$ cat src/rtl/alu_cmd_driver.sv
// ALU command driver: buffers funct3/funct7 commands, drives a combinational ALU
// from registered operands and returns results on a valid/ready channel.
// Optional statistics counters: define ALU_CMD_DRIVER_STATS_EN.
module alu_cmd_driver #(
   parameter int unsigned WIDTH = 8,
   parameter int unsigned DEPTH = 4
) (
   input  logic             clk,
   input  logic             rst_n,
   input  logic             cmd_valid,
   output logic             cmd_ready,
   input  logic [2:0]       cmd_funct3,
   input  logic             cmd_funct7b5,
   input  logic [WIDTH-1:0] cmd_a,
   input  logic [WIDTH-1:0] cmd_b,
   output logic [2:0]       alu_operation,
   output logic [WIDTH-1:0] alu_a,
   output logic [WIDTH-1:0] alu_b,
   input  logic [WIDTH-1:0] alu_c,
   output logic             rsp_valid,
   input  logic             rsp_ready,
   output logic [WIDTH-1:0] rsp_data,
   output logic             rsp_illegal
`ifdef ALU_CMD_DRIVER_STATS_EN
   ,
   output logic [15:0]      stat_issued,
   output logic [15:0]      stat_illegal
`endif
);

   localparam int unsigned PTR_W = $clog2(DEPTH);
   localparam int unsigned CNT_W = $clog2(DEPTH + 1);

   typedef struct packed {
      logic [2:0]       funct3;
      logic             funct7b5;
      logic [WIDTH-1:0] a;
      logic [WIDTH-1:0] b;
   } cmd_t;

   typedef enum logic [1:0] {
      S_IDLE  = 2'd0,
      S_ISSUE = 2'd1,
      S_RESP  = 2'd2
   } state_t;

   state_t           state_q, state_d;
   cmd_t             mem_q [DEPTH];
   logic [PTR_W-1:0] wr_ptr_q, rd_ptr_q;
   logic [CNT_W-1:0] count_q, count_d;
   logic             cmd_ready_q;
   logic             push, pop, empty;

   logic [2:0]       alu_op_q, alu_op_d;
   logic [WIDTH-1:0] alu_a_q, alu_a_d, alu_b_q, alu_b_d;
   logic [WIDTH-1:0] rsp_data_q, rsp_data_d;
   logic             rsp_illegal_q, rsp_illegal_d;
   logic             rsp_valid_q;

   cmd_t             head;
   logic [2:0]       dec_op;
   logic [WIDTH-1:0] dec_b;
   logic             dec_illegal;
   logic             dec_shift;

   assign push  = cmd_valid && cmd_ready_q;
   assign empty = (count_q == CNT_W'(0));
   assign head  = mem_q[rd_ptr_q];

   // Command FIFO storage and pointers
   always_ff @(posedge clk) begin
      if (push) begin
         mem_q[wr_ptr_q] <= '{cmd_funct3, cmd_funct7b5, cmd_a, cmd_b};
      end
   end

   always_comb begin
      count_d = count_q;
      if (push && !pop) begin
         count_d = count_q + CNT_W'(1);
      end else if (pop && !push) begin
         count_d = count_q - CNT_W'(1);
      end
   end

   // Ready is registered from the next occupancy, so a pop frees space one cycle later
   always_ff @(posedge clk or negedge rst_n) begin
      if (!rst_n) begin
         wr_ptr_q    <= '0;
         rd_ptr_q    <= '0;
         count_q     <= '0;
         cmd_ready_q <= 1'b1;
      end else begin
         if (push) wr_ptr_q <= wr_ptr_q + PTR_W'(1);
         if (pop)  rd_ptr_q <= rd_ptr_q + PTR_W'(1);
         count_q     <= count_d;
         cmd_ready_q <= (count_d != CNT_W'(DEPTH));
      end
   end

   // Decode of the FIFO head into ALU opcode and (masked) operand B
   always_comb begin
      dec_op      = 3'b000;
      dec_illegal = 1'b0;
      dec_shift   = 1'b0;
      case (head.funct3)
         3'b000: dec_op = head.funct7b5 ? 3'b001 : 3'b000;
         3'b001: begin
            dec_op    = 3'b101;
            dec_shift = 1'b1;
         end
         3'b100: dec_op = 3'b100;
         3'b101: begin
            dec_op    = head.funct7b5 ? 3'b111 : 3'b110;
            dec_shift = 1'b1;
         end
         3'b110: dec_op = 3'b011;
         3'b111: dec_op = 3'b010;
         default: dec_illegal = 1'b1;
      endcase
      dec_b = dec_shift ? (head.b & WIDTH'(WIDTH - 1)) : head.b;
   end

   always_ff @(posedge clk or negedge rst_n) begin
      if (!rst_n) begin
         state_q <= S_IDLE;
      end else begin
         state_q <= state_d;
      end
   end

   always_comb begin
      state_d       = state_q;
      pop           = 1'b0;
      alu_op_d      = alu_op_q;
      alu_a_d       = alu_a_q;
      alu_b_d       = alu_b_q;
      rsp_data_d    = rsp_data_q;
      rsp_illegal_d = rsp_illegal_q;
      case (state_q)
         S_IDLE:  pop = !empty;
         S_ISSUE: begin
            rsp_data_d    = alu_c;
            rsp_illegal_d = 1'b0;
            state_d       = S_RESP;
         end
         S_RESP: begin
            if (rsp_ready) begin
               state_d = S_IDLE;
               pop     = !empty;
            end
         end
         default: state_d = S_IDLE;
      endcase
      // Illegal commands skip ISSUE and leave the ALU inputs untouched
      if (pop) begin
         if (dec_illegal) begin
            state_d       = S_RESP;
            rsp_data_d    = '0;
            rsp_illegal_d = 1'b1;
         end else begin
            state_d  = S_ISSUE;
            alu_op_d = dec_op;
            alu_a_d  = head.a;
            alu_b_d  = dec_b;
         end
      end
   end

   always_ff @(posedge clk or negedge rst_n) begin
      if (!rst_n) begin
         alu_op_q      <= 3'b000;
         alu_a_q       <= '0;
         alu_b_q       <= '0;
         rsp_data_q    <= '0;
         rsp_illegal_q <= 1'b0;
         rsp_valid_q   <= 1'b0;
      end else begin
         alu_op_q      <= alu_op_d;
         alu_a_q       <= alu_a_d;
         alu_b_q       <= alu_b_d;
         rsp_data_q    <= rsp_data_d;
         rsp_illegal_q <= rsp_illegal_d;
         rsp_valid_q   <= (state_d == S_RESP);
      end
   end

   assign cmd_ready     = cmd_ready_q;
   assign alu_operation = alu_op_q;
   assign alu_a         = alu_a_q;
   assign alu_b         = alu_b_q;
   assign rsp_valid     = rsp_valid_q;
   assign rsp_data      = rsp_data_q;
   assign rsp_illegal   = rsp_illegal_q;

`ifdef ALU_CMD_DRIVER_STATS_EN
   logic        rsp_hs;
   logic [15:0] stat_issued_q, stat_illegal_q;

   assign rsp_hs = (state_q == S_RESP) && rsp_ready;

   // Saturating completion counters
   always_ff @(posedge clk or negedge rst_n) begin
      if (!rst_n) begin
         stat_issued_q  <= '0;
         stat_illegal_q <= '0;
      end else if (rsp_hs) begin
         if (rsp_illegal_q) begin
            if (stat_illegal_q != 16'hFFFF) stat_illegal_q <= stat_illegal_q + 16'd1;
         end else begin
            if (stat_issued_q != 16'hFFFF) stat_issued_q <= stat_issued_q + 16'd1;
         end
      end
   end

   assign stat_issued  = stat_issued_q;
   assign stat_illegal = stat_illegal_q;
`endif

endmodule

$ cat config.mk
export PLATFORM = ihp-sg13g2
export DESIGN_NAME = alu_cmd_driver
export DESIGN_NICKNAME = d
export VERILOG_FILES = /design/src/rtl/alu_cmd_driver.sv
export SDC_FILE = /design/constraint.sdc
export NUM_CORES = 1
export LEC_CHECK = 0
export ABC_AREA = 1
export BUFFER_PORTS_ARGS = -buffer_cell sg13g2_buf_2
export CAP_MARGIN = 20
export CORE_AREA = 18 18 157 160
export DETAILED_ROUTE_END_ITERATION = 8
export DIE_AREA = 0 0 175 178
export PLACE_DENSITY = 0.8
export SLEW_MARGIN = 20
export SYNTH_ARGS = -nofsm -noshare
export SYNTH_HDL_FRONTEND = slang
export SYNTH_SLANG_ARGS = --single-unit
$ cat constraint.sdc
create_clock -name clk -period 1 [get_ports clk]
set_input_delay 0.05 -clock clk [delete_from_list [all_inputs] [get_ports clk]]
set_output_delay 0.05 -clock clk [all_outputs]
set_load 0.01 [all_outputs]
Word level (Yosys, flattened, before mapping)
Memories as Yosys holds them, arrays and structs flattened.
Index checks and enable logic that the tools add are counted.

word-level totals
  bits in registers = 39
  memory bits (writable) = 80
  bits of input ports = 32
  word-level logic and storage cells = 58
  memories kept = 1

operators by class
  add/sub/neg operators = 4
  equal/unequal tests = 9
  multiplexer cells = 21
  reduce and logical (&&, ||, !) cells = 12

memories
  name   depth  width  rd ports  clocked after Yosys merged registers in  write ports  line  RTL
  mem_q  4      20     1         0                                        1            48    cmd_t mem_q [DEPTH];

operators by type and width
  operator                                           number
  two-way mux 8 bit                                  4
  case mux 3 bit (6 select lines)                    1
  == test 3 bit (second input constant)              4
  two-way mux 1 bit                                  9
  zero test 3 bit                                    2
  two-way mux 2 bit                                  3
  two-way mux 3 bit                                  2
  case mux 2 bit (3 select lines)                    1
  OR reduction 6 bit                                 1
  adder 2 x 1 -> 2 bit (second input constant)       2
  == test 2 bit (second input constant)              2
  adder 3 x 1 -> 3 bit (second input constant)       1
  == test 3 x 1 -> 1 bit (second input constant)     1
  logical AND 1 bit                                  3
  zero test 1 bit                                    3
  != test 3 bit (second input constant)              1
  subtractor 3 x 1 -> 3 bit (second input constant)  1
  == test 2 x 1 -> 1 bit (second input constant)     1
  zero test 2 bit                                    1
  case mux 1 bit (2 select lines)                    1
  AND reduction 2 bit                                1
  OR reduction 2 bit                                 1

Logic depth before layout (Yosys ltp)
Gate-level depths: netlist (run 1).

  depth after elaboration = 8
  mapped depth = 10
  depth with buffers taken out = 10

Worst setup path after synthesis (run 1)
OpenSTA, ideal clock, no wires.

  path kind = register to register
  start point = register rd_ptr_q[0]
  end point = register alu_a_q[1], in the netlist alu_a[1]
  arrival time = 0.865 ns
  required time = 0.874 ns
  slack = 0.008 ns
  stages on the path, launching flop included = 10
  path buffers = 3
  clock period less this slack = 0.992 ns
  path through = dfrbpq_1 buf_8 nand2_1 nand3_1 nand2_2 nand2_2 nand2_2 buf_8 buf_8 o21ai_1

between the ends
  word-level cells in the longest chain between the ends = 4
  elaborated cells between the ends (all ways) = 9
  classes of those cells = 5 x eq/ne; 3 x reduce/logical; 1 x memory

ends and longest elaborated chain
  item                                   line  RTL
  from (decl)                            49    logic [PTR_W-1:0] wr_ptr_q, rd_ptr_q;
  from (signal assigned)                 95    if (pop) rd_ptr_q <= rd_ptr_q + PTR_W'(1);
  memory read (4 x 20 bit) (*)           --
  == test 3 bit (tied with other cells)  106   case (head.funct3)
  OR reduction 6 bit (no line)           --
  AND reduction 2 bit (no line)          --
  to (signal assigned)                   180   alu_a_q <= alu_a_d;
  to (decl)                              55    logic [WIDTH-1:0] alu_a_q, alu_a_d, alu_b_q, alu_b_d;

Every way passes the cells marked *; elsewhere a longest branch is shown, timed or not.
A chain may end at the register's enable or synchronous reset.

Worst setup path in the final report (run 1)
  start point = register rd_ptr_q[0]
  end point = register alu_a_q[3], in the netlist alu_a[3]

Same word-level chain as after synthesis.

==> results.cfg, run 1 <==
[pwr]
leakagePower_nw = 464.4
p_seq_share_pct = 41.7
clkPwrFrac_pct = 26.6
p_per_area_mw_per_mm2 = 1734
netSwitchingFraction_pct = 27.86
p_total_mw = 24.75
p_comb_share_pct = 31.7
p_int_mw = 17.86
ir_drop_mv = 21.70
switchingPower_mw = 6.896

[placed_design]
place_hpwl_microns = 13550
dpl.cell_count = 805
finalWeightedCongestion = 0.5129
dpl_worst_slack_ns = -0.2025
portBuffers = 61
placed_cell_area_sq_mm = 0.01148

[detailed_routing]
drcViolationCount = 0
vias = 5206
totalWireLength_microns = 21380
wire_per_inst_microns = 23.21
drt-pass1-iter-count = 4
drtIter0Drc = 345
drt-vias-per-instance = 5.653
final_antenna_net_count = 0

[global_route]
gr-total-overflow = 0
grt_max_degree = 17
antenna_found_initial = 0
grt_pass1_vias = 5034
grt_pass1_wl_microns = 31900
grt_use_total_pct = 8.899

[yosys]
synth_cell_types = 25
syn_area_per_cell_sq_um = 16.05
seq_area_frac_synth_pct = 58.86
yosysWarningCount = 1
synth_area_leaders = dfrbpq_1, nand2_1, o21ai_1
synth_commonest_cells = nand2_1, o21ai_1, dfrbpq_1
synthCells = 612
synth_top_cell_area_share_pct = 58.86
ys_seq_elements = 118
synth_flop_cell = dfrbpq_1
yosysMostFrequentCell = nand2_1
synth_area_sq_mm = 0.009821
netlist.top_cell.by_area = dfrbpq_1

[timing]
tightest_slew_ns = 0.2108
finalCriticalPeriod_ns = 1.147
setup-tns-final_ns = -1.707
setup_violations = 30
worst_slack_ns = -0.1474
hold_viol = 0
fin_hold_ws_ns = 0.04378
min_period_over_period_pct = 114.7
finClkSkew_ns = 0.005931
rsz0062_at_grt = yes
slew_headroom_pct = 91.59
fmax_ghz = 0.8716
slew_violations = 0
drv_fanout = 1

[setup_path]
path_class = reg2reg
slowest_stage = dfrbpq_2
crit_chain = buf_1 -> nand2_2 -> nand2_2 -> nor2b_2 -> nor2_2 -> nand2_2 -> nand2_2 -> buf_8 -> buf_8 -> nand2_2 -> o21ai_1
cp_common_cell = nand2_2
worstRegToRegCells = 11
worstSetupStartpointType = register
r2r_start = rd_ptr_q[0]$_DFFE_PN0P_
end_kind = register
required_ns = 1.20
worstPathArrival_ns = 1.35
worst-path-max-fanout = 6
slowest_delay_ns = 0.23
cp_num_buf_inv = 3
path_delay_family = simple AND/OR/NAND/NOR gates
crit-reg2reg-capture = alu_a[3]$_DFFE_PN0P_
rrSetupSlack_ns = -0.15
crit_start = rd_ptr_q[0]$_DFFE_PN0P_

[layout]
seqCellArea_sq_mm = 0.005786
instances_no_fill = 921
fillCellCount = 777
final_nets = 945
syn_to_final_growth_pct = 45.35
design_area_sq_mm = 0.01428
final_core_util_pct = 73.58
multiInputGateArea_sq_mm = 0.003514
drive_above_1_share_pct = 23.02
diodes = 0

[floorplanning]
num_rows = 37
initial_utilization_pct = 50.62
core_sq_mm = 0.01940
die_w_microns = 175
num_io_pins = 62
dieArea_sq_mm = 0.03115
nWellTaps = 0
die_h_microns = 178

[worst_hold_path]
min_path_type = in2reg
holdCritStartpoint = rsp_ready
hold_end = rsp_valid$_DFF_PN0_
hold_path_depth = 5

[cts]
clock_path_buffers = 3
cts_tree = built
cts.sinks = 118
insertion_delay_ns = 0.37
cts_max_level = 5
cts_buffers = 49
cts-root-buf = buf_8
clk_pin_slew_ns = 0.02

[status]
status = finished, violations left
violations = max-fanout violations, negative setup slack

[job]
timing.max_cap.violations = 0
-- power by group through the flow --
stage	Sequential [mW]	Clock [mW]	Combinational, mW
finish	10.3	6.59	7.84
global route	10.5	6.90	8.62
CTS	10.3	6.62	6.91
detailed placement	10.3	0	5.88
global placement	10.2	0	5.60
floorplan	10.2	0	3.86
-- worst reg2reg max path, stage by stage (launching register included) --
cell and delay (ns):
dfrbpq_2 0.23, buf_1 0.09, nand2_2 0.06, nand2_2 0.05
nor2b_2 0.04, nor2_2 0.07, nand2_2 0.07, nand2_2 0.06
buf_8 0.10, buf_8 0.07, nand2_2 0.06, o21ai_1 0.09
-- worst max-delay path by stage --
stage / end / slack, ns / depth (start not counted)
2_1_floorplan: alu_a[1]$_DFFE_PN0P_ / 0.008 / 9
3_3_place_gp: alu_a[4]$_DFFE_PN0P_ / -0.09 / 10
3_5_place_dp: alu_b[2]$_DFFE_PN0P_ / -0.20 / 8
4_1_cts: alu_a[3]$_DFFE_PN0P_ / -0.04 / 9
5_1_grt: alu_a[3]$_DFFE_PN0P_ / -0.20 / 9
6_report: alu_a[3]$_DFFE_PN0P_ / -0.15 / 11
-- cells by family (layout without fill, tap and decap cells) --
group / Yosys count / count (layout) / share of synthesized area (%)
AOI/OAI and AO/OA: 170 / 170 / 15.87
xor gates and xnor gates: 3 / 3 / 0.4434
buffers and inverters: 89 / 319 / 6.743
DFF: 118 / 118 / 58.86
other: 1 / 80 / 0.07390
and+or+nand+nor: 231 / 231 / 18.01
-- state kept, by name, indices dropped and copies added (netlist names) --
| signal | cells |
|---|---|
| cmd_ready | 1 |
| rd_ptr_q | 2 |
| mem_q | 80 |
| rsp_illegal | 1 |
| count_q | 3 |
| state_q | 1 |
| rsp_data | 8 |
| wr_ptr_q | 2 |
| alu_a | 8 |
| alu_operation | 3 |
| alu_b | 8 |
| rsp_valid | 1 |
-- cell usage in the layout (no fill, tap or decap), types with 5 or more instances in the layout --
cell,instances
nor2b_1,5
dfrbpq_1,115
nand2_1,151
nand3_1,15
o21ai_1,128
buf_8,56
buf_2,75
tiehi,80
nand2_2,26
buf_16,21
nor2_1,18
inv_1,60
nor2_2,6
a22oi_1,5
buf_4,8
a21oi_1,26
buf_1,64
a21oi_2,9
dlygate4sd3_1,30
-- repair_timing --
action	CTS	global route
endpoints found under the setup margin	75	72
pin swaps	8	16
gates cloned	0	0
gates resized for setup	43	43
setup buffers	11	16
hold buffers	30	0
endpoints found under the hold margin	95	0
-- metal layers --
| layer | up-vias | wire length [microns] | track usage (%) |
|---|---|---|---|
| Metal5 | - | 0 | 0 |
| Metal4 | 0 | 1734 | 1.039 |
| Metal3 | 229 | 8183 | 12.06 |
| Metal2 | 2353 | 11460 | 24.25 |
| Metal1 | 2624 | - | - |
-- area by class of cell --
class	instances	share of cell area [%]
clock buffer	49	10.54
multi-input combinational	404	24.62
sequential	118	40.53
inverter	55	2.211
timing repair buffer	205	17.65
clock inverter	10	0.3813
tie	80	4.067
Power figures use the tool's default switching activity.
==> run 2, diff against run 1 <==
--- a/config.mk
+++ b/config.mk
@@ -8,10 +8,11 @@
 export ABC_AREA = 1
 export BUFFER_PORTS_ARGS = -buffer_cell sg13g2_buf_2
 export CAP_MARGIN = 20
-export CORE_AREA = 18 18 157 160
+export CORE_AREA = 25 25 163 166
+export CTS_BUF_LIST = sg13g2_buf_2 sg13g2_buf_4 sg13g2_buf_8
 export DETAILED_ROUTE_END_ITERATION = 8
-export DIE_AREA = 0 0 175 178
-export PLACE_DENSITY = 0.8
+export DIE_AREA = 0 0 188 191
+export PLACE_DENSITY = 0.81
 export SLEW_MARGIN = 20
 export SYNTH_ARGS = -nofsm -noshare
 export SYNTH_HDL_FRONTEND = slang
==> run 2 against run 1 <==
Effect of this change:
- the run still ends with max-fanout violations, negative setup slack unresolved
- worst setup slack better by 0.090 ns
- utilization is 2.7 points lower
- register-to-register slack better by 0.09 ns
- critical path depth stayed put
- clock-buffer cell count stayed put
- clock skew is 0.0035 ns higher
- design area is 7.3% lower
- total power is 14% lower
==> results.cfg, run 2 (same netlist as run 1, synthesis figures left out) <==
[setup_path]
slowest_stage = dfrbpq_2
worst-path-max-fanout = 8
path_delay_family = simple AND/OR/NAND/NOR gates
path_class = reg2reg
cp_common_cell = nand2_2
cp_num_buf_inv = 2
worstPathArrival_ns = 1.37
worstRegToRegCells = 11
end_kind = register
worstSetupStartpointType = register
crit_chain = nand2_2 -> nand2_1 -> nor2b_2 -> nor2_2 -> nand2_2 -> nand2_2 -> buf_8 -> buf_8 -> nand2_2 -> nor2_2 -> nor2b_1
cp.depth = 11
required_ns = 1.32
slowest_delay_ns = 0.24

[timing]
min_period_over_period_pct = 105.7
rsz0062_at_grt = yes
setup-tns-final_ns = -0.7374
hold_viol = 0
drv_fanout = 1
setup_violations = 26
finalCriticalPeriod_ns = 1.057
fmax_ghz = 0.9459
slew_violations = 0
worst_slack_ns = -0.05724
slew_headroom_pct = 90.05
tightest_slew_ns = 0.2494
finClkSkew_ns = 0.009428

[status]
violations = max-fanout violations, negative setup slack
status = finished, violations left

[detailed_routing]
final_antenna_net_count = 0
vias = 4968
drt-pass1-iter-count = 4
drtIter0Drc = 247
drcViolationCount = 0
drt-vias-per-instance = 5.496
totalWireLength_microns = 19930
wire_per_inst_microns = 22.04

[layout]
drive_above_1_share_pct = 23.01
regMostFlops = mem_q
final_nets = 928
syn_to_final_growth_pct = 34.73
largest_reg_flops = 80
diodes = 0
mostFrequentLayoutCell = nand2_1
mostFrequentLayoutCells = nand2_1, o21ai_1, dfrbpq_1, buf_2, tiehi

[floorplanning]
die_w_microns = 188
num_io_pins = 62
die_h_microns = 191
initial_utilization_pct = 52.57
nWellTaps = 0
num_rows = 36
core_sq_mm = 0.01868
dieArea_sq_mm = 0.03591

[placed_design]
dpl_worst_slack_ns = -0.1019
portBuffers = 61
place_hpwl_microns = 14030
finalWeightedCongestion = 0.5425

[global_route]
grt_use_total_pct = 7.311
grt_max_degree = 17
gr-total-overflow = 0
antenna_found_initial = 0
grt_pass1_wl_microns = 30820
grt_pass1_vias = 4771

[cts]
cts_max_level = 5
clk_pin_slew_ns = 0.03
clock_path_buffers = 3
cts_tree = built
cts-root-buf = buf_4
cts_buffers = 49
cts.sinks = 118
insertion_delay_ns = 0.43

[pwr]
p_per_area_mw_per_mm2 = 1605
switchingPower_mw = 6.125
ir_drop_mv = 17.96
clkPwrFrac_pct = 18.0
p_int_mw = 15.11
p_comb_share_pct = 33.5
p_seq_share_pct = 48.6
leakagePower_nw = 438.4
netSwitchingFraction_pct = 28.85

[worst_hold_path]
hold_path_depth = 4
min_path_type = in2reg

[job]
timing.max_cap.violations = 0
run 2: cell count changes in the layout (fill, tap and decap cells not counted), moves of 2 or more:
cell     before  now
nand2_2      26   24
buf_4         8   49
buf_8        56   28
buf_1        64   47
a21oi_1      26   32
nor2_2        6    8
buf_2        75   81
buf_16       21    1
nor2_1       18   16
a21oi_2       9    3
nand2_1     151  153
run 2: layer usage:
layer,vias up,wire length [microns],global-route usage (%),part of all wire [%]
Metal5,-,12,0,0.060
Metal1,2572,-,-,-
Metal4,4,989,0.2602,5.0
Metal2,2211,10960,19.68,55
Metal3,181,7964,10.44,40
run 2: final cells by class:
cell class | count | area, sq um
sequential | 118 | 5788
fill | 855 | 5449
multi-input combinational | 404 | 3489
timing repair buffer | 188 | 2143
clock buffer | 49 | 856.4
tie | 80 | 580.6
inverter | 55 | 321.1
clock inverter | 10 | 54.43
run 2: metrics by stage:
step / area (sq um) / hold WS [ns] / std cells / total power [mW] / utilization (%)
after global placement: 11410 / 0.2331 / 807 / 15.79 / 61.06
final: 13230 / 0.1880 / 904 / 21.23 / 70.83
after floorplan: 10390 / 0.1470 / 691 / 14.02 / -
after detailed placement: 11410 / 0.2381 / 807 / 16.15 / 61.06
after global routing: 13230 / 0.1499 / 904 / 22.43 / 70.83
after CTS: 12930 / 0.04826 / 897 / 20.47 / 69.20
run 2: path summary, 6_finish.rpt:
check | from | to | slack (ns)
min in group asynchronous | rst_n | rsp_data[4]$_DFF_PN0_ | 0.24
worst max-delay path | rd_ptr_q[0]$_DFFE_PN0P_ | alu_operation[0]$_DFFE_PN0P_ | -0.06
worst max register to register | rd_ptr_q[0]$_DFFE_PN0P_ | alu_operation[0]$_DFFE_PN0P_ | -0.06
worst min-delay path | alu_c[0] | rsp_data[0]$_DFF_PN0_ | 0.19
worst min register to register | mem_q[2][10]$_DFFE_PP_ | mem_q[2][10]$_DFFE_PP_ | 0.29
max in group asynchronous | rst_n | alu_a[3]$_DFFE_PN0P_ | 0.44
run 2: repair_timing:
| action | CTS | global route |
|---|---|---|
| pin swaps | 4 | 7 |
| endpoints found under the setup margin | 53 | 75 |
| setup buffers | 1 | 6 |
| hold endpoints to repair | 93 | 1 |
| resized for setup | 24 | 47 |
| hold buffers | 30 | 1 |
run 2: tightest hold or removal path, delay by kind of cell:
kind	cells	cell delay [ns]
buffers and inverters	2	0.44
AOI/OAI and AO/OA	1	0.06
and+or+nand+nor	1	0.04
run 2: power by group through the flow:
stage / Clock [mW] / Combinational (mW) / Sequential, mW
floorplan: 0 / 3.86 / 10.2
global placement: 0 / 5.57 / 10.2
detailed placement: 0 / 5.86 / 10.3
CTS: 3.85 / 6.35 / 10.3
global route: 4.11 / 7.85 / 10.5
finish: 3.81 / 7.11 / 10.3
==> run 3, diff against run 2 <==
--- a/config.mk
+++ b/config.mk
@@ -12,6 +12,7 @@
 export CTS_BUF_LIST = sg13g2_buf_2 sg13g2_buf_4 sg13g2_buf_8
 export DETAILED_ROUTE_END_ITERATION = 8
 export DIE_AREA = 0 0 188 191
+export MAX_ROUTING_LAYER = Metal4
 export PLACE_DENSITY = 0.81
 export SLEW_MARGIN = 20
 export SYNTH_ARGS = -nofsm -noshare
==> run 3 against run 2 <==
Effect of this change:
- die area unchanged
- sequential power barely moved
- final cell count up 0.11%
- via count is 0.10% higher
- design area increased by 1.3%
- maximum frequency increased by 0.14%
- clock-buffer cell count unchanged
- clock power barely moved
- critical path depth unchanged
- the flow still finishes with violations (max-fanout violations, negative setup slack)
- worst hold slack worse by 0.11 ns
- critical endpoint unchanged
- combinational power increased by 3.7%
==> results.cfg, run 3 (same netlist as run 1, synthesis figures left out) <==
[status]
status = finished, violations left
violations = max-fanout violations, negative setup slack

[setup_path]
end_kind = register
worst-path-max-fanout = 8
required_ns = 1.32
worstSetupStartpointType = register
worstPathArrival_ns = 1.37
path_class = reg2reg

[global_route]
grt_pass1_wl_microns = 30920
antenna_found_initial = 0
grt_max_degree = 17
grt_use_total_pct = 10.17
gr-total-overflow = 0
grt_pass1_vias = 4824

[timing]
setup_violations = 23
slew_violations = 0
tightest_slew_ns = 0.2517
rsz0062_at_grt = yes
fmax_ghz = 0.9472
hold_viol = 0
fin_hold_ws_ns = 0.07845
finalCriticalPeriod_ns = 1.056
finClkSkew_ns = 0.01249
slew_headroom_pct = 89.96
drv_fanout = 1
min_period_over_period_pct = 105.6
worst_slack_ns = -0.05579

[cts]
clk_pin_slew_ns = 0.03
cts.sinks = 118
cts-root-buf = buf_4
cts_max_level = 5
cts_buffers = 49
insertion_delay_ns = 0.43
clock_path_buffers = 3
cts_tree = built

[floorplanning]
num_io_pins = 62
num_rows = 36
die_h_microns = 191
initial_utilization_pct = 52.57
core_sq_mm = 0.01868
die_w_microns = 188
nWellTaps = 0
dieArea_sq_mm = 0.03591

[pwr]
p_seq_share_pct = 47.9
netSwitchingFraction_pct = 28.80
p_per_area_mw_per_mm2 = 1605
switchingPower_mw = 6.193
clkPwrFrac_pct = 17.8
p_int_mw = 15.31
leakagePower_nw = 435.3
p_comb_share_pct = 34.3
ir_drop_mv = 18.09

[layout]
final_core_util_pct = 71.75
final_nets = 929
largest_reg_flops = 80
instances_no_fill = 905
diodes = 0
syn_to_final_growth_pct = 36.47
drive_above_1_share_pct = 22.98
mostFrequentLayoutCell = nand2_1
regMostFlops = mem_q
mostFrequentLayoutCells = nand2_1, o21ai_1, dfrbpq_1, buf_2, tiehi

[detailed_routing]
vias = 4973
dr_wl_metal4_microns = 969
totalWireLength_microns = 20150
drt-pass1-iter-count = 5
drt-vias-per-instance = 5.495
wl_metal3_microns = 7948
final_antenna_net_count = 0
wire_per_inst_microns = 22.26
drcViolationCount = 0
drtIter0Drc = 261
wl_metal2_microns = 11230

[placed_design]
finalWeightedCongestion = 0.6743
dpl.cell_count = 807
portBuffers = 61
place_hpwl_microns = 14030

[worst_hold_path]
min_path_type = in2reg

[job]
timing.max_cap.violations = 0
run 3: cell types whose count changed in the layout (fill, tap and decap cells not counted):
cell / change
buf_16: +4
buf_2: -1
buf_4: -5
buf_8: +4
dlygate4sd3_1: -1
nand2_1: +2
nand2_2: -2
run 3: worst max-delay path, stage by stage (launching register included):
cell and delay, ns:
dfrbpq_2 0.23, nand2_2 0.09, nand2_1 0.09, nor2b_2 0.04, nor2_2 0.06, nand2_2 0.06, nand2_2 0.05, buf_8 0.10
buf_8 0.08, nand2_2 0.04, nor2_2 0.06, nor2b_1 0.03
run 3: worst paths after layout:
path | start | endpoint | slack [ns] | depth (start not counted)
worst max-delay path | rd_ptr_q[0]$_DFFE_PN0P_ | alu_operation[0]$_DFFE_PN0P_ | -0.06 | 11
worst min-delay path | cmd_valid | wr_ptr_q[0]$_DFFE_PN0P_ | 0.08 | 6
worst max register to register | rd_ptr_q[0]$_DFFE_PN0P_ | alu_operation[0]$_DFFE_PN0P_ | -0.06 | 11
worst min register to register | mem_q[2][10]$_DFFE_PP_ | mem_q[2][10]$_DFFE_PP_ | 0.29 | 2
max in group asynchronous | rst_n | alu_a[3]$_DFFE_PN0P_ | 0.44 | 3
min in group asynchronous | rst_n | wr_ptr_q[1]$_DFFE_PN0P_ | 0.24 | 2
run 3: repair_timing:
item | 4_1_cts | 5_1_grt
resized for setup | 24 | 59
hold endpoints to repair | 93 | 0
hold buffers | 30 | 0
setup buffers | 1 | 8
setup endpoints to repair | 53 | 75
pin swaps | 4 | 12
run 3: power by group through the flow:
stage | registers (mW) | logic, mW | clock network, mW
detailed placement | 10.3 | 5.86 | 0
global placement | 10.2 | 5.57 | 0
CTS | 10.3 | 6.35 | 3.85
global route | 10.5 | 8.11 | 4.12
finish | 10.3 | 7.37 | 3.83
floorplan | 10.2 | 3.86 | 0
run 3: stage by stage:
stage | setup TNS (ns) | setup slack [ns] | power, mW | cell area (sq um)
2_1_floorplan | 0 | 0.008367 | 14.02 | 10390
3_3_place_gp | -0.7632 | -0.05120 | 15.79 | 11410
3_5_place_dp | -1.861 | -0.1019 | 16.15 | 11410
4_1_cts | -0.03740 | -0.008509 | 20.47 | 12930
5_1_grt | -2.429 | -0.1358 | 22.71 | 13400
6_report | -0.6966 | -0.05579 | 21.51 | 13400
run 3: routing by layer:
metal / up-vias / global-route usage [%] / share of wire (%)
Metal3: 172 / 10.35 / 39
Metal5: - / - / 0
Metal1: 2578 / - / -
Metal2: 2223 / 19.83 / 56
Metal4: 0 / 0.2850 / 4.8
run 3: cell type report:
cell class / instances / area [sq um]
Clock buffer: 49 / 856.4
Clock inverter: 10 / 54.43
Fill cell: 830 / 5278
Inverter: 55 / 321.1
Multi-Input combinational cell: 404 / 3482
Sequential cell: 118 / 5788
Tie cell: 80 / 580.6
Timing Repair Buffer: 189 / 2321
